--- src/rtl/fb_wr_arbiter.sv ---
// Round-robin, vblank-gated arbiter sharing the frame-buffer write port between requesters A and B.
// Optional macro FB_ARB_STATS_EN adds saturating per-requester acked-word counters wcnt_a/wcnt_b.
module fb_wr_arbiter #(
  parameter int unsigned AW        = 15,
  parameter int unsigned DW        = 3,
  parameter int unsigned MAX_BURST = 16
) (
  input  logic          clk,
  input  logic          rst,
  input  logic          vblank,
  input  logic          req_a,
  input  logic [AW-1:0] addr_a,
  input  logic [DW-1:0] data_a,
  output logic          ack_a,
  input  logic          req_b,
  input  logic [AW-1:0] addr_b,
  input  logic [DW-1:0] data_b,
  output logic          ack_b,
  output logic          fb_we,
  output logic [AW-1:0] fb_addr,
  output logic [DW-1:0] fb_data,
  output logic          busy
`ifdef FB_ARB_STATS_EN
  ,
  output logic [15:0]   wcnt_a,
  output logic [15:0]   wcnt_b
`endif
);

  localparam int unsigned    BCW        = (MAX_BURST > 1) ? $clog2(MAX_BURST) : 1;
  localparam logic [BCW-1:0] BURST_LAST = BCW'(MAX_BURST - 1);
  localparam logic           SRV_A      = 1'b0;
  localparam logic           SRV_B      = 1'b1;

  typedef enum logic [1:0] {IDLE, GNT_A, GNT_B} state_t;

  typedef struct packed {
    logic [AW-1:0] addr;
    logic [DW-1:0] data;
  } fb_word_t;

  state_t         state, state_nxt;
  logic           last_srv, last_srv_nxt;
  logic [BCW-1:0] burst_cnt, burst_nxt;
  fb_word_t       word_sel;

  // State register plus the registered frame-buffer write port
  always_ff @(posedge clk) begin
    if (rst) begin
      state     <= IDLE;
      last_srv  <= SRV_B;
      burst_cnt <= '0;
      fb_we     <= 1'b0;
      fb_addr   <= '0;
      fb_data   <= '0;
    end else begin
      state     <= state_nxt;
      last_srv  <= last_srv_nxt;
      burst_cnt <= burst_nxt;
      fb_we     <= ack_a | ack_b;
      if (ack_a | ack_b) begin
        fb_addr <= word_sel.addr;
        fb_data <= word_sel.data;
      end
    end
  end

  // Arbitration, burst accounting and acks; a burst ends on request drop, vblank end or cap
  always_comb begin
    state_nxt    = state;
    last_srv_nxt = last_srv;
    burst_nxt    = burst_cnt;
    ack_a        = 1'b0;
    ack_b        = 1'b0;
    unique case (state)
      IDLE: begin
        burst_nxt = '0;
        if (vblank && (req_a || req_b)) begin
          if (req_a && (!req_b || last_srv == SRV_B)) state_nxt = GNT_A;
          else                                        state_nxt = GNT_B;
        end
      end
      GNT_A: begin
        ack_a = req_a && vblank;
        if (ack_a) burst_nxt = burst_cnt + BCW'(1);
        if (!req_a || !vblank || (ack_a && burst_cnt == BURST_LAST)) begin
          state_nxt    = IDLE;
          last_srv_nxt = SRV_A;
        end
      end
      GNT_B: begin
        ack_b = req_b && vblank;
        if (ack_b) burst_nxt = burst_cnt + BCW'(1);
        if (!req_b || !vblank || (ack_b && burst_cnt == BURST_LAST)) begin
          state_nxt    = IDLE;
          last_srv_nxt = SRV_B;
        end
      end
      default: state_nxt = IDLE;
    endcase
    if (rst) begin
      ack_a = 1'b0;
      ack_b = 1'b0;
    end
  end

  assign word_sel = ack_b ? fb_word_t'{addr: addr_b, data: data_b}
                          : fb_word_t'{addr: addr_a, data: data_a};
  assign busy     = (state != IDLE);

`ifdef FB_ARB_STATS_EN
  logic vblank_q;

  // Acked-word counters, cleared at the start of each vblank and saturating at 16'hFFFF
  always_ff @(posedge clk) begin
    if (rst) begin
      vblank_q <= 1'b0;
      wcnt_a   <= '0;
      wcnt_b   <= '0;
    end else begin
      vblank_q <= vblank;
      if (vblank && !vblank_q) begin
        wcnt_a <= '0;
        wcnt_b <= '0;
      end else begin
        if (ack_a && (wcnt_a != 16'hFFFF)) wcnt_a <= wcnt_a + 16'd1;
        if (ack_b && (wcnt_b != 16'hFFFF)) wcnt_b <= wcnt_b + 16'd1;
      end
    end
  end
`endif

endmodule

--- config.mk ---
export PLATFORM = asap7
export DESIGN_NAME = fb_wr_arbiter
export DESIGN_NICKNAME = d
export VERILOG_FILES = /design/src/rtl/fb_wr_arbiter.sv
export SDC_FILE = /design/constraint.sdc
export NUM_CORES = 1
export LEC_CHECK = 0
export ABC_AREA = 1
export BUFFER_PORTS_ARGS = -buffer_cell BUFx4_ASAP7_75t_R
export CORE_UTILIZATION = 45
export CORNER = BC
export DETAILED_ROUTE_END_ITERATION = 16
export HOLD_SLACK_MARGIN = 6.0
export PLACE_DENSITY = 0.78
export REMOVE_ABC_BUFFERS = 1
export SLEW_MARGIN = 15
export SYNTH_ARGS = -nofsm -noshare
export SYNTH_HDL_FRONTEND = slang
export SYNTH_SLANG_ARGS = --single-unit
--- constraint.sdc ---
# times in ps, capacitances in fF
create_clock -name clk -period 200 [get_ports clk]
set_input_delay 20 -clock clk [delete_from_list [all_inputs] [get_ports clk]]
set_output_delay 20 -clock clk [all_outputs]
set_load 5 [all_outputs]
--- asap7_excerpts/config.mk ---
# Excerpt of asap7/config.mk
# A value set with ?= is a default, which the design's own settings replace.
export DONT_USE_CELLS          = *x1p*_ASAP7* *xp*_ASAP7*
export DONT_USE_CELLS          += SDF* ICG*
export PLACE_DENSITY ?= 0.60
export MIN_ROUTING_LAYER       ?= M2
export MIN_CLK_ROUTING_LAYER   ?= M4
export MAX_ROUTING_LAYER       ?= M7
--- asap7_excerpts/tech.lef ---
# Excerpt of asap7/lef/asap7_tech_1x_201209.lef
LAYER M1
  TYPE ROUTING ;
  DIRECTION VERTICAL ;
  PITCH 0.036 ;
  WIDTH 0.018 ;
END M1
LAYER M2
  TYPE ROUTING ;
  DIRECTION HORIZONTAL ;
  WIDTH 0.018 ;
  PITCH 0.045 0.036 ;
END M2
LAYER M3
  TYPE ROUTING ;
  DIRECTION VERTICAL ;
  PITCH 0.036 ;
  WIDTH 0.018 ;
END M3
LAYER M4
  TYPE ROUTING ;
  DIRECTION HORIZONTAL ;
  PITCH 0.048 ;
  WIDTH 0.024 ;
END M4
LAYER M5
  TYPE ROUTING ;
  DIRECTION VERTICAL ;
  PITCH 0.048 ;
  WIDTH 0.024 ;
END M5
LAYER M6
  TYPE ROUTING ;
  DIRECTION HORIZONTAL ;
  PITCH 0.064 ;
  WIDTH 0.032 ;
END M6
LAYER M7
  TYPE ROUTING ;
  DIRECTION VERTICAL ;
  PITCH 0.064 ;
  WIDTH 0.032 ;
  TYPE ROUTING ;
  DIRECTION VERTICAL ;
END M7
# Excerpt of asap7/lef/asap7sc7p5t_28_R_1x_220121a.lef
SITE asap7sc7p5t
  CLASS CORE ;
  SIZE 0.054 BY 0.270 ;
END asap7sc7p5t
--- asap7_excerpts/setRC.tcl ---
# Excerpt of asap7/setRC.tcl
# kohm/um and fF/um, for estimates until the routed wires are extracted.
set_layer_rc -layer M2 -resistance 4.62311E-02 -capacitance 1.84542E-01
set_layer_rc -layer M3 -resistance 3.63251E-02 -capacitance 1.53955E-01
set_layer_rc -layer M4 -resistance 2.03083E-02 -capacitance 1.89434E-01
set_layer_rc -layer M5 -resistance 1.93005E-02 -capacitance 1.71593E-01
set_layer_rc -layer M6 -resistance 1.18619E-02 -capacitance 1.76146E-01
set_layer_rc -layer M7 -resistance 1.25311E-02 -capacitance 1.47030E-01
set_wire_rc -signal -resistance 3.23151E-02 -capacitance 1.73323E-01
set_wire_rc -clock -resistance 5.13971E-02 -capacitance 1.44549E-01
--- asap7_excerpts/cells.lib ---
/* An excerpt, not the whole library; the values are those that the flow read. Cells: for some kinds
   of gate, the type with the most total area after synthesis of the first run. Some cells of the
   worst setup path after layout of the first run are included. Delay tables are given for some arcs
   of that path, cut to the rows and columns near its slews and loads. Further tables are examples,
   with their first few index points only. Units and nominal conditions, the same in each file, are
   given once. Other cells, attributes and tables are omitted. */
/* asap7/lib/NLDM/asap7sc7p5t_AO_RVT_FF_nldm_211120.lib.gz */
library (asap7sc7p5t_AO_RVT_FF_nldm_211120) {
  delay_model : table_lookup;
  capacitive_load_unit (1,ff);
  leakage_power_unit : "1pW";
  time_unit : "1ps";
  voltage_unit : "1V";
  nom_temperature : 0;
  nom_voltage : 0.77;
  operating_conditions (PVT_0P77V_0C) {
    process : 1;
    temperature : 0;
    voltage : 0.77;
  }
  cell (AOI21x1_ASAP7_75t_R) {
    area : 0.11664;
    leakage_power () {
      value : 80.7926;
    }
    pin (Y) {
      direction : output;
      function : "(!A1 * !B) + (!A2 * !B)";
    }
    pin (A1) {
      direction : input;
      capacitance : 1.23979;
    }
    pin (A2) {
      direction : input;
      capacitance : 1.08977;
    }
    pin (B) {
      direction : input;
      capacitance : 1.24162;
    }
  }
}
/* asap7/lib/NLDM/asap7sc7p5t_INVBUF_RVT_FF_nldm_220122.lib.gz */
library (asap7sc7p5t_INVBUF_RVT_FF_nldm_211120) {
  lu_table_template (delay_template_7x7_x1) {
    variable_1 : input_net_transition;
    variable_2 : total_output_net_capacitance;
  }
  cell (BUFx4_ASAP7_75t_R) {
    area : 0.10206;
    pin (Y) {
      direction : output;
      function : "A";
      timing () {
        related_pin : "A";
        timing_sense : positive_unate;
        timing_type : combinational;
        cell_fall (delay_template_7x7_x1) {
          index_1 ("5, 10, 20");
          index_2 ("2.88, 5.76");
          values ( \
            "18.9473, 21.5124", \
            "20.4529, 23.065", \
            "23.9217, 26.5185" \
          );
        }
      }
    }
    pin (A) {
      direction : input;
      capacitance : 0.581966;
    }
  }
  cell (INVx4_ASAP7_75t_R) {
    area : 0.08748;
    pin (Y) {
      direction : output;
      function : "!A";
      timing () {
        related_pin : "A";
        timing_sense : negative_unate;
        timing_type : combinational;
        cell_fall (delay_template_7x7_x1) {
          index_1 ("20, 40, 80");
          index_2 ("2.88, 5.76, 11.52");
          values ( \
            "7.1301, 9.94438, 14.2799", \
            "8.92144, 12.7233, 18.5092", \
            "11.0377, 16.0549, 23.7121" \
          );
        }
      }
    }
    pin (A) {
      direction : input;
      capacitance : 2.5933;
    }
  }
}
/* asap7/lib/NLDM/asap7sc7p5t_OA_RVT_FF_nldm_211120.lib.gz */
library (asap7sc7p5t_OA_RVT_FF_nldm_211120) {
  cell (OAI21x1_ASAP7_75t_R) {
    area : 0.11664;
    leakage_power () {
      value : 91.5746;
    }
    pin (Y) {
      direction : output;
      function : "(!A1 * !A2) + (!B)";
    }
    pin (A1) {
      direction : input;
      capacitance : 1.23921;
    }
    pin (A2) {
      direction : input;
      capacitance : 1.07892;
    }
    pin (B) {
      direction : input;
      capacitance : 1.37889;
    }
  }
}
/* asap7/lib/NLDM/asap7sc7p5t_SIMPLE_RVT_FF_nldm_211120.lib.gz */
library (asap7sc7p5t_SIMPLE_RVT_FF_nldm_250407) {
  lu_table_template (delay_template_7x7) {
    variable_1 : input_net_transition;
    variable_2 : total_output_net_capacitance;
  }
  cell (NAND2x1_ASAP7_75t_R) {
    area : 0.08748;
    pin (Y) {
      direction : output;
      function : "(!A) + (!B)";
      timing () {
        related_pin : "B";
        timing_sense : negative_unate;
        timing_type : combinational;
        cell_rise (delay_template_7x7) {
          index_1 ("5, 10, 20, 40");
          index_2 ("0.72, 1.44, 2.88, 5.76");
          values ( \
            "6.22961, 8.31209, 12.2772, 19.9626", \
            "7.80387, 9.91639, 13.8902, 21.6295", \
            "10.0462, 12.84, 17.2648, 25.0184", \
            "13.3297, 16.99, 22.7989, 31.8865" \
          );
        }
      }
    }
    pin (A) {
      direction : input;
      capacitance : 1.07898;
    }
    pin (B) {
      direction : input;
      capacitance : 1.08055;
    }
  }
  cell (NOR2x2_ASAP7_75t_R) {
    area : 0.1458;
    pin (Y) {
      direction : output;
      function : "(!A * !B)";
      timing () {
        related_pin : "B";
        timing_sense : negative_unate;
        timing_type : combinational;
        cell_fall (delay_template_7x7) {
          index_1 ("10, 20, 40");
          index_2 ("1.44, 2.88, 5.76");
          values ( \
            "7.20706, 9.18673, 12.7118", \
            "8.93499, 11.553, 15.7468", \
            "11.2469, 14.6501, 20.1329" \
          );
        }
      }
    }
    pin (A) {
      direction : input;
      capacitance : 2.10831;
    }
    pin (B) {
      direction : input;
      capacitance : 2.22658;
    }
  }
}
/* asap7/lib/NLDM/asap7sc7p5t_SEQ_RVT_FF_nldm_220123.lib */
library (asap7sc7p5t_SEQ_RVT_FF_nldm_220123) {
  lu_table_template (delay_template_7x7) {
    variable_1 : input_net_transition;
    variable_2 : total_output_net_capacitance;
  }
  power_lut_template (passive_power_template_7x1) {
    variable_1 : input_transition_time;
  }
  cell (DFFHQNx1_ASAP7_75t_R) {
    area : 0.2916;
    leakage_power () {
      value : 150.698;
    }
    pin (QN) {
      direction : output;
      function : "IQN";
    }
    pin (CLK) {
      direction : input;
      capacitance : 0.52201;
      internal_power () {
        when : "(!D * !QN)";
        fall_power (passive_power_template_7x1) {
          index_1 ("5, 10, 20");
          values ( \
            "0.729938, 0.724046, 0.718802" \
          );
        }
      }
    }
    pin (D) {
      direction : input;
      capacitance : 0.62135;
    }
    ff (IQN,IQNN) {
      clocked_on : "CLK";
      next_state : "!D";
    }
  }
  cell (DFFHQNx2_ASAP7_75t_R) {
    area : 0.30618;
    pin (QN) {
      direction : output;
      function : "IQN";
      timing () {
        related_pin : "CLK";
        timing_sense : non_unate;
        timing_type : rising_edge;
        cell_rise (delay_template_7x7) {
          index_1 ("10, 20, 40");
          index_2 ("1.44, 2.88, 5.76, 11.52");
          values ( \
            "40.9389, 44.7913, 50.9558, 60.8703", \
            "43.5267, 47.3786, 53.5183, 63.422", \
            "47.2823, 51.1412, 57.2802, 67.1841" \
          );
        }
      }
    }
    pin (CLK) {
      direction : input;
      capacitance : 0.521959;
    }
    pin (D) {
      direction : input;
      capacitance : 0.621553;
    }
    ff (IQN,IQNN) {
      clocked_on : "CLK";
      next_state : "!D";
    }
  }
}
**Word level (Yosys, flattened, before mapping)**

Index checks and enable logic that the tools add are counted.

- Equality and inequality tests: 8
- Shift-type cells: 0
- Divide/modulo/power cells: 0
- $add $sub $neg: 1
- Multipliers: 0
- Magnitude comparators: 0
- Muxes and demuxes: 16
- Reductions and logical operators: 22
- Bitwise gates (word level): 1

Operator list:

| kind | count |
|---|---|
| 2-to-1 mux 18 bit | 1 |
| case mux 4 bit (3 select lines) | 1 |
| inequality test 2 bit, second input constant | 5 |
| AND reduction 3 bit | 3 |
| 2-to-1 mux 2 bit | 4 |
| 2-to-1 mux 4 bit | 2 |
| logical AND 1 bit | 6 |
| logical OR 1 bit | 6 |
| 2-to-1 mux 1 bit | 6 |
| case mux 2 bit (3 select lines) | 1 |
| adder 4 x 1 -> 4 bit, second input constant | 1 |
| == test 4 bit, second input constant | 1 |
| nonzero test 2 bit | 2 |
| zero test 1 bit | 3 |
| nonzero test 3 bit | 1 |
| == test 2 x 1 -> 1 bit, second input constant | 1 |
| == test 2 bit, second input constant | 1 |
| zero test 2 bit | 1 |
| case mux 1 bit (2 select lines) | 1 |
| OR 1 bit | 1 |

- Bits in writable memories: 0
- Bits in latches: 0
- Memory bits (read-only): 0
- Bits of input ports: 41
- Memories: 0
- Logic and storage cells: 54
- Bits in registers: 26

**Logic depth before layout (Yosys ltp)**

Gate-level depths: netlist of the first run.

- Word-level depth: 6
- Mapped depth: 8
- Gate-level depth less buffers: 7

**Worst setup path before layout of the first run**

No wires, ideal clock.

- Path type: register to output
- Start: reg state[1]
- End: out ack_b
- Stages on the path, launching flop included: 8
- Arrival time: 157.4 ps
- Path buffers: 2
- Setup slack: 22.6 ps
- Cell sequence: DFFHQNx1 INVx4 NAND2x1 NOR2x2 BUFx6f BUFx4f NAND2x1 INVx1

- Cells in the longest elaborated chain, start to end: 3

Ends and longest elaborated chain:

| element | line | RTL |
|---|---|---|
| from (decl) | 42 | `state_t state, state_nxt;` |
| from (signal assigned) | 57 | `state <= state_nxt;` |
| == test 2 bit | 75 | `unique case (state)` |
| 2-to-1 mux 1 bit | 75 |  |
| 2-to-1 mux 1 bit | 101 | `if (rst) begin` |
| to (decl) | 18 | `output logic ack_b,` |

Every way passes these cells.

**Final worst setup path of the first run**

Same ends and word-level chain as after synthesis.

**Cells and area after synthesis of the first run, for the excerpt's cell types**

Cells by type:

| cell | count | total area (sq um) |
|---|---|---|
| DFFHQNx1 | 26 | 7.582 |
| AOI21x1 | 41 | 4.782 |
| OAI21x1 | 22 | 2.566 |
| NAND2x1 | 15 | 1.312 |
| NOR2x2 | 3 | 0.437 |
| INVx4 | 1 | 0.087 |
| types not in the excerpt (17) | 125 | 10.818 |
| total | 233 | 27.585 |

**Slew, load and delay along the final worst setup path of the first run**

Extracted parasitics: loads include the wires, and delays are computed at the effective capacitance, not at the whole load.

- Path type: register to output
- Clock arrival at the launching flip-flop: 36.7 ps

Arcs:

| cell | pins | transitions | wire delay to the input (ps) | input transition (ps) | load (fF) | arc delay (ps) | output arrival (ps) |
|---|---|---|---|---|---|---|---|
| DFFHQNx2 | CLK to QN | rise to rise | 0.0 | 32.1 | 3.35 | 50.6 | 87.3 |
| INVx4 | A to Y | rise to fall | 0.1 | 21.7 | 4.09 | 8.4 | 95.8 |
| NAND2x1 | B to Y | fall to rise | 0.2 | 10.8 | 2.32 | 12.5 | 108.5 |
| NOR2x2 | B to Y | rise to fall | 0.2 | 20.6 | 4.41 | 13.8 | 122.5 |
| BUFx12f | A to Y | fall to fall | 0.3 | 20.0 | 2.14 | 15.7 | 138.5 |
| NAND2x1 | B to Y | fall to rise | 0.2 | 5.1 | 0.75 | 6.3 | 145.0 |
| INVx1 | A to Y | rise to fall | 0.1 | 17.6 | 0.61 | 6.7 | 151.8 |
| BUFx4 | A to Y | fall to fall | 0.0 | 7.5 | 5.12 | 21.5 | 173.3 |

- Arrival time: 173.8 ps
- Data required time: 180.0 ps
- Setup slack: 6.2 ps

==> results of run 1 <==
## path summary, 6_finish.rpt
check	startpoint	end	slack, ps	cells after the start
setup / recovery	state[1]$_SDFFE_PP0P_	ack_b	6	7
hold / removal	addr_a[11]	fb_addr[11]$_SDFFE_PP0P_	12	5
setup reg to reg	state[0]$_SDFFE_PP0P_	fb_addr[8]$_SDFFE_PP0P_	17	8
hold reg to reg	last_srv$_SDFFE_PP1P_	last_srv$_SDFFE_PP1P_	37	1
## power breakdown
part | switching (mW) | leakage (nW) | internal, mW
combinational | 0.199 | 18.5 | 0.141
clock | 0.0599 | 0.217 | 0.0326
sequential | 0.0124 | 4.33 | 0.230
total | 0.272 | 23.0 | 0.404
## per-layer routing
| metal | wire (µm) | GRT usage, % | part of all wire [%] | up-vias |
|---|---|---|---|---|
| M1 | - | - | - | 871 |
| M2 | 213 | 15.7 | 40 | 1050 |
| M3 | 249 | 13.9 | 47 | 107 |
| M4 | 42 | 1.87 | 7.9 | 32 |
| M5 | 29 | 2.39 | 5.4 | 0 |
| M6 | 0 | 0 | 0 | 0 |
| M7 | 0 | 0 | 0 | - |
## flip-flops by register name, summed over array words and instances, names as in the netlist
name       cells
last_srv       1
fb_data        3
fb_addr       15
fb_we          1
burst_cnt      4
state          2
## critical path, cell delays in order, from the launching register on
cell	delay [ps]
DFFHQNx2_ASAP7_75t_R	51
INVx4_ASAP7_75t_R	8
NAND2x1_ASAP7_75t_R	12
NOR2x2_ASAP7_75t_R	14
BUFx12f_ASAP7_75t_R	16
NAND2x1_ASAP7_75t_R	6
INVx1_ASAP7_75t_R	7
BUFx4_ASAP7_75t_R	21
## logic make-up (layout without fill, tap and decap cells)
family	count (synthesis)	in the layout	synth area share, %
flip-flops	26	26	27.5
buffers and inverters	65	130	15.4
XOR/XNOR	1	1	0.581
AND/OR/NAND/NOR	71	71	27.6
AO/OA/AOI/OAI	70	70	29.0
## cell usage in the layout, fill, tap and decap left out
| cell | instances |
|---|---|
| NAND2x2_ASAP7_75t_R | 14 |
| NOR2x2_ASAP7_75t_R | 3 |
| BUFx3_ASAP7_75t_R | 12 |
| INVx5_ASAP7_75t_R | 1 |
| AO21x1_ASAP7_75t_R | 5 |
| AOI21x1_ASAP7_75t_R | 41 |
| OR2x2_ASAP7_75t_R | 2 |
| NAND3x1_ASAP7_75t_R | 2 |
| OA21x2_ASAP7_75t_R | 2 |
| OAI21x1_ASAP7_75t_R | 22 |
| BUFx12f_ASAP7_75t_R | 1 |
| NOR2x1_ASAP7_75t_R | 11 |
| INVx4_ASAP7_75t_R | 1 |
| INVx1_ASAP7_75t_R | 46 |
| NAND2x1_ASAP7_75t_R | 15 |
| AND2x2_ASAP7_75t_R | 6 |
| DFFHQNx1_ASAP7_75t_R | 24 |
| BUFx4_ASAP7_75t_R | 62 |
| XOR2x2_ASAP7_75t_R | 1 |
| AND4x1_ASAP7_75t_R | 18 |
| BUFx2_ASAP7_75t_R | 4 |
| BUFx6f_ASAP7_75t_R | 1 |
| DFFHQNx2_ASAP7_75t_R | 2 |
| INVx3_ASAP7_75t_R | 1 |
| BUFx4f_ASAP7_75t_R | 1 |
## area by class of cell
cell class | count | area (µm²) | area share, %
sequential | 26 | 7.61 | 21.5
clock buffer | 4 | 0.335 | 0.945
timing repair buffer | 77 | 7.86 | 22.2
tap | 56 | 1.63 | 4.60
multi-input combinational | 142 | 15.8 | 44.4
inverter | 49 | 2.27 | 6.41
## timing repair
item                       CTS  global route
setup buffers                3             0
gates resized for setup      3             0
hold buffers                 1             0
setup endpoints to repair    1             0
hold endpoints to repair    11             0
## metrics by stage
| step | hold WS, ps | setup TNS [ps] | util [%] | setup slack (ps) |
|---|---|---|---|---|
| 2_1_floorplan | 14.7 | -776 | - | -45.5 |
| 3_3_place_gp | 35.7 | 0 | 59.0 | 23.1 |
| 4_1_cts | 11.1 | 0 | 60.3 | 5.28 |
| 6_report | 11.7 | 0 | 60.3 | 6.23 |
| 5_1_grt | 11.4 | 0 | 60.3 | 0.284 |
| 3_5_place_dp | 36.6 | 0 | 59.0 | 20.3 |
==> results, run 1 <==
- The flow ran to the end, and the final reports show no timing, DRC or antenna violations.
- The clock drives 26 sinks.
- The number of buffers created by CTS is 3.
- The final route contains 2060 vias.
- Routability-driven placement finished with a final weighted congestion of 0.524.
- The floorplan step defined a die boundary enclosing 96.6 µm².
- The total of fill cells in the finished design is 336.
- The minimum period implied by the final worst setup slack is 194 ps.
- Once layout is done, the placed cells without fillers occupy 35.5 µm².
- Setup repair after global routing left no endpoint under its margin.
- The prevailing post-synth register cell is DFFHQNx1_ASAP7_75t_R.
- The clock tree from TritonCTS is built.
- For this run, the top clock speed supported by timing is 5160 MHz.
- The cell area after placement is 34.7 µm².
- The first global-routing pass estimated 891 µm of wire.
- The routed wire length per instance is 1.51 µm.
- At the pin with the least slew margin, the transition time is 54.0 ps.
- The max-cap check violation count is 0.
- The length of the first detailed-routing pass in iterations is 4.
- The clock latency of the later-clocked register in the worst-skew pair is 37 ps.
- The number of nets still failing antenna checks after routing is 0.
- The type of the setup path with the least slack is reg -> out.
- The number of buffer cells added on primary ports is 62.
- The number of distinct library cells after synthesis is 23.
- The core region is 58.8 µm².
- The remaining routing DRC violations is 0.
- Across the VDD grid, the largest voltage drop is 5350 µV.
- The synthesized netlist occupies a cell area of 27.6 µm².
- After detailed routing, the number of vias per cell comes to 5.82.
- In this run the count of I/O pins placed on the die edge is 63.
- The number of global-route vias before repair came to 2053.
- The sequential area share after synthesis is 27.5%.
- After synthesis, the cell types taking the most area are DFFHQNx1_ASAP7_75t_R (27%), AOI21x1_ASAP7_75t_R (17%), OAI21x1_ASAP7_75t_R (9.3%).
- The required time of the worst setup path is 180 ps.
- Counting tap cells, the placed design contains a total of 346 instances.
- After global routing the overflow that remains totals 0.
- Setup violations remaining at the end of the flow were counted as 0.
- The tightest min-delay check is of the in -> reg type.
- The average instance in the mapped netlist occupies 0.118 µm².
- The layout cell share with drive strength beyond 1 is 38.3%.
- The fraction of post-synthesis cell area in the top cell type by area is 27.5%.
- The count of endpoints failing hold in the final timing report is 0.
- The H-tree depth reported by CTS is 1.
- Relative to the synthesized area, the layout overhead comes to 28.6%.
- Total power for the finished layout comes to 0.676 mW.
- The post-synthesis async set-or-reset flop share is 0%.
- After the last flow step, the layout net total stands at 340.
- The post-synthesis cell type with the largest combined area is DFFHQNx1_ASAP7_75t_R.
- In this run the worst path has a maximum fanout of 3.
- The vertical die dimension is 9.83 µm.
- For this run, the number of Yosys warnings is 1.
- Global routing used 6.96% of the available tracks.
- The post-synthesis sequential element count is 26.
- The final count of pins violating max slew is 0.
- The worst setup path is launched from a flip-flop.
- The endpoint class of the critical path is an output pin.
- The power density over the cells is 19100 nW/µm².
- The estimated wirelength of the detail-placed design is 442 µm.
- The worst slew margin relative to its limit is 83.1%.
- The site row count is 28.
- The largest net degree at the start of global routing is 22.
- The finished layout holds 354 standard cells, fillers aside.
- For this configuration, the core starts out at a cell density of 46.9%.
- The count of routing violations after the opening detailed-route iteration is 12.
- The gate count of the mapped netlist is 233.
- The longest clock path from root to sink contains 2 buffers.
- The floorplan step set the die width to 9.83 µm.
- For this block, the routed nets add up to 534 µm of wire.
- The final antenna diode count is 0.
- For this design the static power due to leakage is 23.0 nW.
- Data arrives at the worst endpoint at 174 ps.
- Dividing the final minimum period by the clock period gives 96.9%.
- The clock-pin slew reported for the worst setup and hold paths after clock tree synthesis is 32 ps.
- Sorting the synthesized cells by how often they occur yields INVx1_ASAP7_75t_R (46), AOI21x1_ASAP7_75t_R (41), DFFHQNx1_ASAP7_75t_R (26).
- The clock tree skew after final layout is 2.85 ps.
- The most common cell in the synthesized netlist is INVx1_ASAP7_75t_R.
- The tree is rooted in a BUFx2_ASAP7_75t_R.
Note: power is estimated with default switching activity, not from simulation.
==> run 2: changes to the inputs <==
Settings changed: ABC_AREA 1 to 0, CORE_MARGIN from default to 2.5, PLACE_DENSITY 0.78 to 0.81.
==> run 2 against run 1 <==
Non-clock buffer count increased by 16. Clock power decreased by 6.9%. Sequential share of layout area increased by 3.0 points. Via count decreased by 11%. Maximum frequency decreased by 0.16%. Clock skew increased by 1.6 ps. Clock-buffer cell count decreased by 1. Critical path type unchanged. Highest routed layer unchanged.
==> results, run 2 <==
- The number of nets still failing antenna checks after routing is 0 (unchanged).
- The end-of-flow core utilization is 66.6% (+6.3 points).
- The top cell types in the final layout, fill and taps aside, are BUFx4_ASAP7_75t_R (62), INVx1_ASAP7_75t_R (26), DFFHQNx1_ASAP7_75t_R (25).
- Setup repair after global routing left no endpoint under its margin.
- The H-tree depth reported by CTS is 1 (unchanged).
- The number of buffer cells added on primary ports was 62 (unchanged).
- The fraction of post-synthesis cell area in the top cell type by area is 34.5% (+7.0 points).
- The mean post-synth cell area is 0.131 µm² (+10%).
- The transition time at the pin with the least slew margin is 49.5 ps (-4.50 ps).
- The starting utilization of the core area is 47.1% (+0.17 points).
- The minimum period implied by the final worst setup slack is 194 ps (+0.315 ps).
- The growth of design area from synthesis to finish is 41.4%.
- The flow ran to the end, and the final reports show no timing, DRC or antenna violations.
- The routed wire length per instance is 1.86 µm (+24%).
- The clock tree buffer depth is 2 (unchanged).
- The die extent in x was 12.0 µm (+22%).
- The number of distinct library cells after synthesis was 28 (+22%).
- The detailed-route wire length is 563 µm (+5.4%).
- The post-synthesis async set-or-reset flop share is 0% (unchanged).
- The endpoint class of the critical path is an output pin.
- The layout cell share with drive strength beyond 1 is 52.0% (+14 points).
- The most flop-heavy register is fb_addr.
- After synthesis, the most frequently instantiated cells are DFFHQNx1_ASAP7_75t_R (26), INVx1_ASAP7_75t_R (26), OA21x2_ASAP7_75t_R (20).
- The length of routed M4 wiring is 67 µm (+60%).
- The all-layer global routing usage is 4.67% (-2.3 points).
- The total setup violations reported at the end of the flow is 0 (unchanged).
- The kind of start point of the critical path is a flip-flop.
- The register-to-register setup slack is 18 ps (about the same).
- The via density per instance is 6.10 (+4.8%).
- The highest clock rate is 5150 MHz (-0.16%).
- The clock latency of the later-clocked register in the worst-skew pair is 38 ps (about the same).
- The data arrival time of the worst path was 174 ps (about the same).
- The site row count was 25 (-11%).
- The number of flip-flops in the largest register is 15 (unchanged).
- The largest registers in the layout are fb_addr (15), burst_cnt (4), fb_data (3).
- The number of top-level design ports came to 63 (unchanged).
- The wire length of the first global-routing pass came to 895 µm (+0.45%).
- The last weighted congestion value of the routability-driven placer is 0.507 (-3.2%).
- The largest fanout on the critical path is 6 (+3).
- The post-synthesis sequential element count was 26 (unchanged).
- The estimated wirelength of the detail-placed design is 452 µm (+2.1%).
- The gate count of the mapped netlist is 168 (-28%).
- The largest net degree at the start of global routing was 20 (-9.1%).
- The worst min-delay path class is in -> reg.
- The remaining routing DRC violations is 0 (unchanged).
- The worst slew margin relative to its limit was 84.5% (+1.4 points).
- The amount of wire on M3 after detailed routing was 224 µm (-10%).
- The count of routing violations after the opening detailed-route iteration is 43 (+31).
- The detailed-routing wirelength on M2 is 238 µm (+12%).
- The clock tree from TritonCTS is built.
- The count of endpoints failing hold in the final timing report is 0 (unchanged).
- The number of global-route vias before repair is 1730 (-16%).
- In the post-synthesis netlist, the biggest area contributors are DFFHQNx1_ASAP7_75t_R (35%), OAI22x1_ASAP7_75t_R (11%), AOI21x1_ASAP7_75t_R (10%).
- The final count of pins violating max slew is 0 (unchanged).
- The required time of the worst setup path was 180 ps (about the same).
- DFFHQNx1_ASAP7_75t_R takes more of the synthesized area than any other cell.
- The vertical die dimension is 12.0 µm (+22%).
- The post-route clock period utilization was 97.0% (+0.16 points).
- The final net count was 294 (-14%).
- The leakage power is 19.3 nW (-16%).
- The number of warnings issued by yosys is 1 (unchanged).
- The detailed-route via count is 1841 (-11%).
- The clock sink count is 26 (unchanged).
- The sequential area share after synthesis is 34.5% (+7.0 points).
- Clock tree synthesis selected as its root buffer the cell BUFx2_ASAP7_75t_R.
- The clock tree skew after final layout was 4.44 ps (+1.59 ps).
- The peak ir drop on the vdd network was 3470 µV (-35%).
- The area of the die is 144 µm² (+49%).
- The number of buffers created by CTS was 3 (unchanged).
- The prevailing post-synth register cell is DFFHQNx1_ASAP7_75t_R.
- The overall power after layout is 0.402 mW (-41%).
- The residual overflow from global routing is 0 (unchanged).
- The power density over the cells was 12900 nW/µm² (-32%).
- The mapped cell area is 22.0 µm² (-20%).
- The library cell used most frequently in the layout, excluding fill and tap cells, is BUFx4_ASAP7_75t_R.
- The type of the setup path with the least slack is reg -> out.
- The length of the first detailed-routing pass in iterations is 3 (-1).
- The total core area is 46.7 µm² (-21%).
- The max-cap check violation count came to 0 (unchanged).
- The clock-pin slew reported for the worst setup and hold paths after clock tree synthesis is 35 ps (+2 ps).
- The final antenna diode count is 0 (unchanged).
==> run 2: changes by cell type in the layout (fill, tap and decap cells not counted), moves of 10 or more <==
cell | before | now
NOR2x1_ASAP7_75t_R | 11 | 1
INVx1_ASAP7_75t_R | 46 | 26
BUFx2_ASAP7_75t_R | 4 | 23
OA21x2_ASAP7_75t_R | 2 | 20
AND4x1_ASAP7_75t_R | 18 | 3
OAI21x1_ASAP7_75t_R | 22 | 4
AOI21x1_ASAP7_75t_R | 41 | 19
NAND2x2_ASAP7_75t_R | 14 | 0
OAI22x1_ASAP7_75t_R | 0 | 17
NAND2x1_ASAP7_75t_R | 15 | 3
==> run 2: cell type report <==
class | instances | area [µm²]
clock buffers | 3 | 0.219
inverters | 28 | 1.28
fillers | 261 | 15.6
multi-input cells | 101 | 11.5
well taps | 50 | 1.46
flip-flops and latches | 26 | 7.60
repair buffers | 93 | 8.92
clock inverters | 1 | 0.0729
==> run 2: per-layer routing <==
| layer | part of all wire, % | up-vias | GRT usage (%) |
|---|---|---|---|
| M5 | 5.9 | 0 | 1.71 |
| M3 | 40 | 122 | 7.58 |
| M2 | 42 | 944 | 11.1 |
| M6 | 0 | 0 | 0 |
| M7 | 0 | - | 0 |
| M1 | - | 752 | - |
| M4 | 12 | 23 | 2.46 |
==> run 2: logic make-up after synthesis <==
group	after synthesis	share of synthesized area (%)
XOR/XNOR	1	0.730
AND/OR/NAND/NOR	30	13.5
AO/OA/AOI/OAI	70	38.0
flip-flops	26	34.5
buffers and inverters	41	13.3
==> run 2: path summary, 6_finish.rpt <==
check                                from                      end  depth (start not counted)
setup reg to reg    state[0]$_SDFFE_PP0P_  fb_addr[7]$_SDFFE_PP0P_                          6
setup / recovery    state[0]$_SDFFE_PP0P_                    ack_a                          5
hold / removal                  addr_a[5]  fb_addr[5]$_SDFFE_PP0P_                          4
hold reg to reg   fb_addr[0]$_SDFFE_PP0P_  fb_addr[0]$_SDFFE_PP0P_                          1
==> run 2: power breakdown <==
part	leakage [nW]	switching (mW)	internal [mW]
logic	14.9	0.0487	0.0613
clock network	0.179	0.0624	0.0237
registers	4.29	0.00452	0.202
total	19.3	0.116	0.287
==> run 2: critical path: stages (launching register included) <==
cell and delay, ps:
DFFHQNx1_ASAP7_75t_R 52, BUFx6f_ASAP7_75t_R 21, INVx2_ASAP7_75t_R 7, AND3x1_ASAP7_75t_R 19
AND2x2_ASAP7_75t_R 15, BUFx4_ASAP7_75t_R 20
==> run 2: metrics by stage <==
stage | area, µm² | hold slack, ps | TNS [ps] | setup slack, ps | cells
2_1_floorplan | 20.3 | 15.3 | -2026 | -103 | 155
3_3_place_gp | 28.8 | 35.2 | 0 | 22.6 | 274
3_5_place_dp | 28.8 | 35.2 | 0 | 22.5 | 274
4_1_cts | 30.7 | 6.69 | 0 | 2.93 | 298
5_1_grt | 31.1 | 6.46 | 0 | 0.934 | 302
6_report | 31.1 | 7.46 | 0 | 5.91 | 302
==> run 2: timing repair <==
action,in CTS,in global routing
hold endpoints to repair,19,1
endpoints found under the setup margin,2,2
setup buffers,1,3
gates resized for setup,1,2
pin swaps,1,0
gates cloned,0,0
hold buffers,19,1
==> run 3: changes to the inputs <==
Settings changed: ABC_AREA 0 to 1, PLACE_DENSITY 0.81 to 0.78.
==> run 3 against run 2 <==
Highest routed layer unchanged. Largest cell class unchanged. Worst setup slack improved by 0.54 ps. Critical endpoint is now ack_b. Utilization fell by 6.4 points. Sequential power is 18% higher.
==> results, run 3 (synthesized netlist as in run 1, its figures left out) <==
- The last weighted congestion value of the routability-driven placer is 0.526 (+3.7%).
- The final count of pins violating max slew is 0 (unchanged).
- The final antenna diode count is 0 (unchanged).
- The kind of start point of the critical path is a flip-flop.
- The library cells used most frequently in the layout, excluding fill and tap cells, are BUFx4_ASAP7_75t_R (62), INVx1_ASAP7_75t_R (46), AOI21x1_ASAP7_75t_R (41).
- The growth of design area from synthesis to finish is 28.3%.
- The power dissipated by switching net loads is 0.276 mW (+140%).
- The starting utilization of the core area is 46.9% (-0.17 points).
- The largest net degree at the start of global routing was 21 (+5.0%).
- In this run the critical register-to-register path is captured at fb_addr[2]$_SDFFE_PP0P_.
- The slowest stage cell on the critical path is DFFHQNx2_ASAP7_75t_R.
- The endpoint with the worst hold slack is fb_addr[8]$_SDFFE_PP0P_.
- The total of fill cells in the finished design came to 335 (+28%).
- The number of top-level design ports is 63 (unchanged).
- The highest clock rate was 5170 MHz (+0.28%).
- The power density over the cells was 19000 nW/µm² (+46%).
- The layout cell share with drive strength beyond 1 is 38.5% (-14 points).
- The final net count was 341 (+16%).
- The largest fanout on the critical path is 3 (-3).
- The total setup violations reported at the end of the flow is 0 (unchanged).
- The worst min-delay path class is in -> reg.
- The type of the setup path with the least slack is reg -> out.
- The minimum period implied by the final worst setup slack is 194 ps (-0.540 ps).
- The required time of the worst setup path was 180 ps (about the same).
- The peak ir drop on the vdd network is 5580 µV (+61%).
- The transition time at the pin with the least slew margin is 52.8 ps (+3.28 ps).
- The via density per instance is 5.83 (-4.3%).
- The estimated wirelength of the detail-placed design is 527 µm (+17%).
- Leaving out fill and tap cells, the most frequent cell in the layout is BUFx4_ASAP7_75t_R.
- The most flop-heavy register is fb_addr.
- The instance count along the most critical hold path was 3 (-1).
- The cell area after placement is 34.7 µm² (+20%).
- The origin of the critical flop-to-flop path is state[0]$_SDFFE_PP0P_.
- The vertical die dimension was 12.8 µm (+7.0%).
- The clock tree buffer depth is 2 (unchanged).
- The count of routing violations after the opening detailed-route iteration is 35 (-19%).
- The clock latency of the later-clocked register in the worst-skew pair came to 39 ps (about the same).
- The worst setup path is captured at an output pin.
- The clock-pin slew reported for the worst setup and hold paths after clock tree synthesis is 35 ps (about the same).
- The logic gate share of total power is 50.6% (+23 points).
- The clock tree root buffer cell is BUFx2_ASAP7_75t_R.
- The clock sink count came to 26 (unchanged).
- TritonCTS built the clock tree.
- The number of global-route vias before repair is 1989 (+15%).
- The max-cap check violation count was 0 (unchanged).
- The number of buffers created by CTS is 3 (unchanged).
- The detailed-route wire length came to 631 µm (+12%).
- The clock share of power is 13.1% (-8.3 points).
- The remaining routing DRC violations is 0 (unchanged).
- The register-to-register setup slack was 17 ps (about the same).
- The critical path goes through INVx4 -> NAND2x1 -> NOR2x2 -> BUFx6f -> NAND2x1 -> INVx1 -> BUFx4.
- The number of nets still failing antenna checks after routing is 0 (unchanged).
- The number of buffer cells added on primary ports came to 62 (unchanged).
- The all-layer global routing usage came to 4.61% (-0.058 points).
- The data arrival time of the worst path is 174 ps (about the same).
- The delay of the slowest critical-path stage is 51 ps (about the same).
- The switching portion of total power is 41.1% (+12 points).
- In this run the most critical hold path is launched from rst.
- The H-tree depth reported by CTS came to 1 (unchanged).
- The site row count is 28 (+12%).
- The internal power contribution was 0.395 mW (+38%).
- The residual overflow from global routing is 0 (unchanged).
- Grouping stages by cell kind, the critical path spends the most delay in buffers and inverters.
- The count of endpoints failing hold in the final timing report was 0 (unchanged).
- The worst reg2reg path depth was 8 (+2).
- The number of buffer and inverter instances along the worst setup path is 4 (+1).
- The total core area was 58.8 µm² (+26%).
- The overall power after layout is 0.671 mW (+67%).
- The area of the die is 165 µm² (+15%).
- The largest registers in the layout are fb_addr (15), burst_cnt (4), fb_data (3).
- The routed wire length per instance came to 1.78 µm (-4.7%).
- The flow ran to the end, and the final reports show no timing, DRC or antenna violations.
- The relative contribution of sequential cells to total power was 36.2% (-15 points).
- The wire length of the first global-routing pass is 986 µm (+10%).
- The worst slew margin relative to its limit is 83.5% (-1.0 points).
- The detailed-route via count is 2070 (+12%).
- The clock tree skew after final layout is 3.45 ps (-0.988 ps).
- The length of the first detailed-routing pass in iterations is 2 (-1).
- The post-route clock period utilization is 96.8% (-0.27 points).
- The leakage power is 22.9 nW (+18%).
- The die extent in x was 12.8 µm (+7.0%).
- The final instance area is 35.4 µm² (+14%).
- The most common cell type on the critical path is NAND2x1_ASAP7_75t_R.
- The number of stages on the worst setup path is 7 (+2).
- The number of flip-flops in the largest register is 15 (unchanged).
## run 3: tightest hold or removal path, cell delays in order
cell and delay (ps):
BUFx2_ASAP7_75t_R 10, BUFx4_ASAP7_75t_R 22, AOI21x1_ASAP7_75t_R 8
## run 3: cell type report
cell class / count / area, µm² / area share, %
well taps: 56 / 1.63 / 4.61
repair buffers: 78 / 7.83 / 22.1
clock inverters: 1 / 0.0729 / 0.206
multi-input cells: 142 / 15.8 / 44.5
clock buffers: 3 / 0.219 / 0.618
flip-flops and latches: 26 / 7.61 / 21.5
inverters: 49 / 2.27 / 6.43
## run 3: power groups by stage
| stage | Sequential, mW | Clock [mW] | Combinational [mW] |
|---|---|---|---|
| 5_1_grt | 0.244 | 0.0951 | 0.355 |
| 6_report | 0.243 | 0.0882 | 0.340 |
| 4_1_cts | 0.243 | 0.0901 | 0.341 |
| 3_3_place_gp | 0.257 | 0 | 0.321 |
| 2_1_floorplan | 0.256 | 0 | 0.232 |
| 3_5_place_dp | 0.258 | 0 | 0.323 |
## run 3: how the worst max path moves through the flow
stage | from | endpoint
global placement | state[0]$_SDFFE_PP0P_ | fb_addr[3]$_SDFFE_PP0P_
global route | state[1]$_SDFFE_PP0P_ | ack_b
CTS | state[1]$_SDFFE_PP0P_ | ack_b
finish | state[1]$_SDFFE_PP0P_ | ack_b
floorplan | state[0]$_SDFFE_PP0P_ | fb_addr[0]$_SDFFE_PP0P_
detailed placement | state[1]$_SDFFE_PP0P_ | fb_data[2]$_SDFFE_PP0P_
## run 3: stage by stage
stage	TNS (ps)	util [%]	setup slack (ps)	cells	hold slack, ps
2_1_floorplan	-776	-	-45.5	217	14.7
3_3_place_gp	0	59.0	23.0	346	36.7
3_5_place_dp	0	59.0	21.0	346	36.7
4_1_cts	0	60.1	0.0360	354	9.58
5_1_grt	-0.297	60.2	-0.297	355	8.86
6_report	0	60.2	6.45	355	8.23
## run 3: per-layer routing
layer  global-route usage (%)  routed length, µm  vias to the layer above
M6                          0                  0                        0
M5                       2.32                 51                        0
M7                          0                  0                        -
M1                          -                  -                      873
M4                       1.89                 66                       39
M2                       10.2                245                     1035
M3                       8.15                267                      123
## run 3: what timing repair did
| action | CTS | global route |
|---|---|---|
| setup buffers | 3 | 1 |
| endpoints found under the setup margin | 1 | 1 |
| hold buffers | 1 | 0 |
| endpoints found under the hold margin | 9 | 0 |
| resized for setup | 2 | 0 |
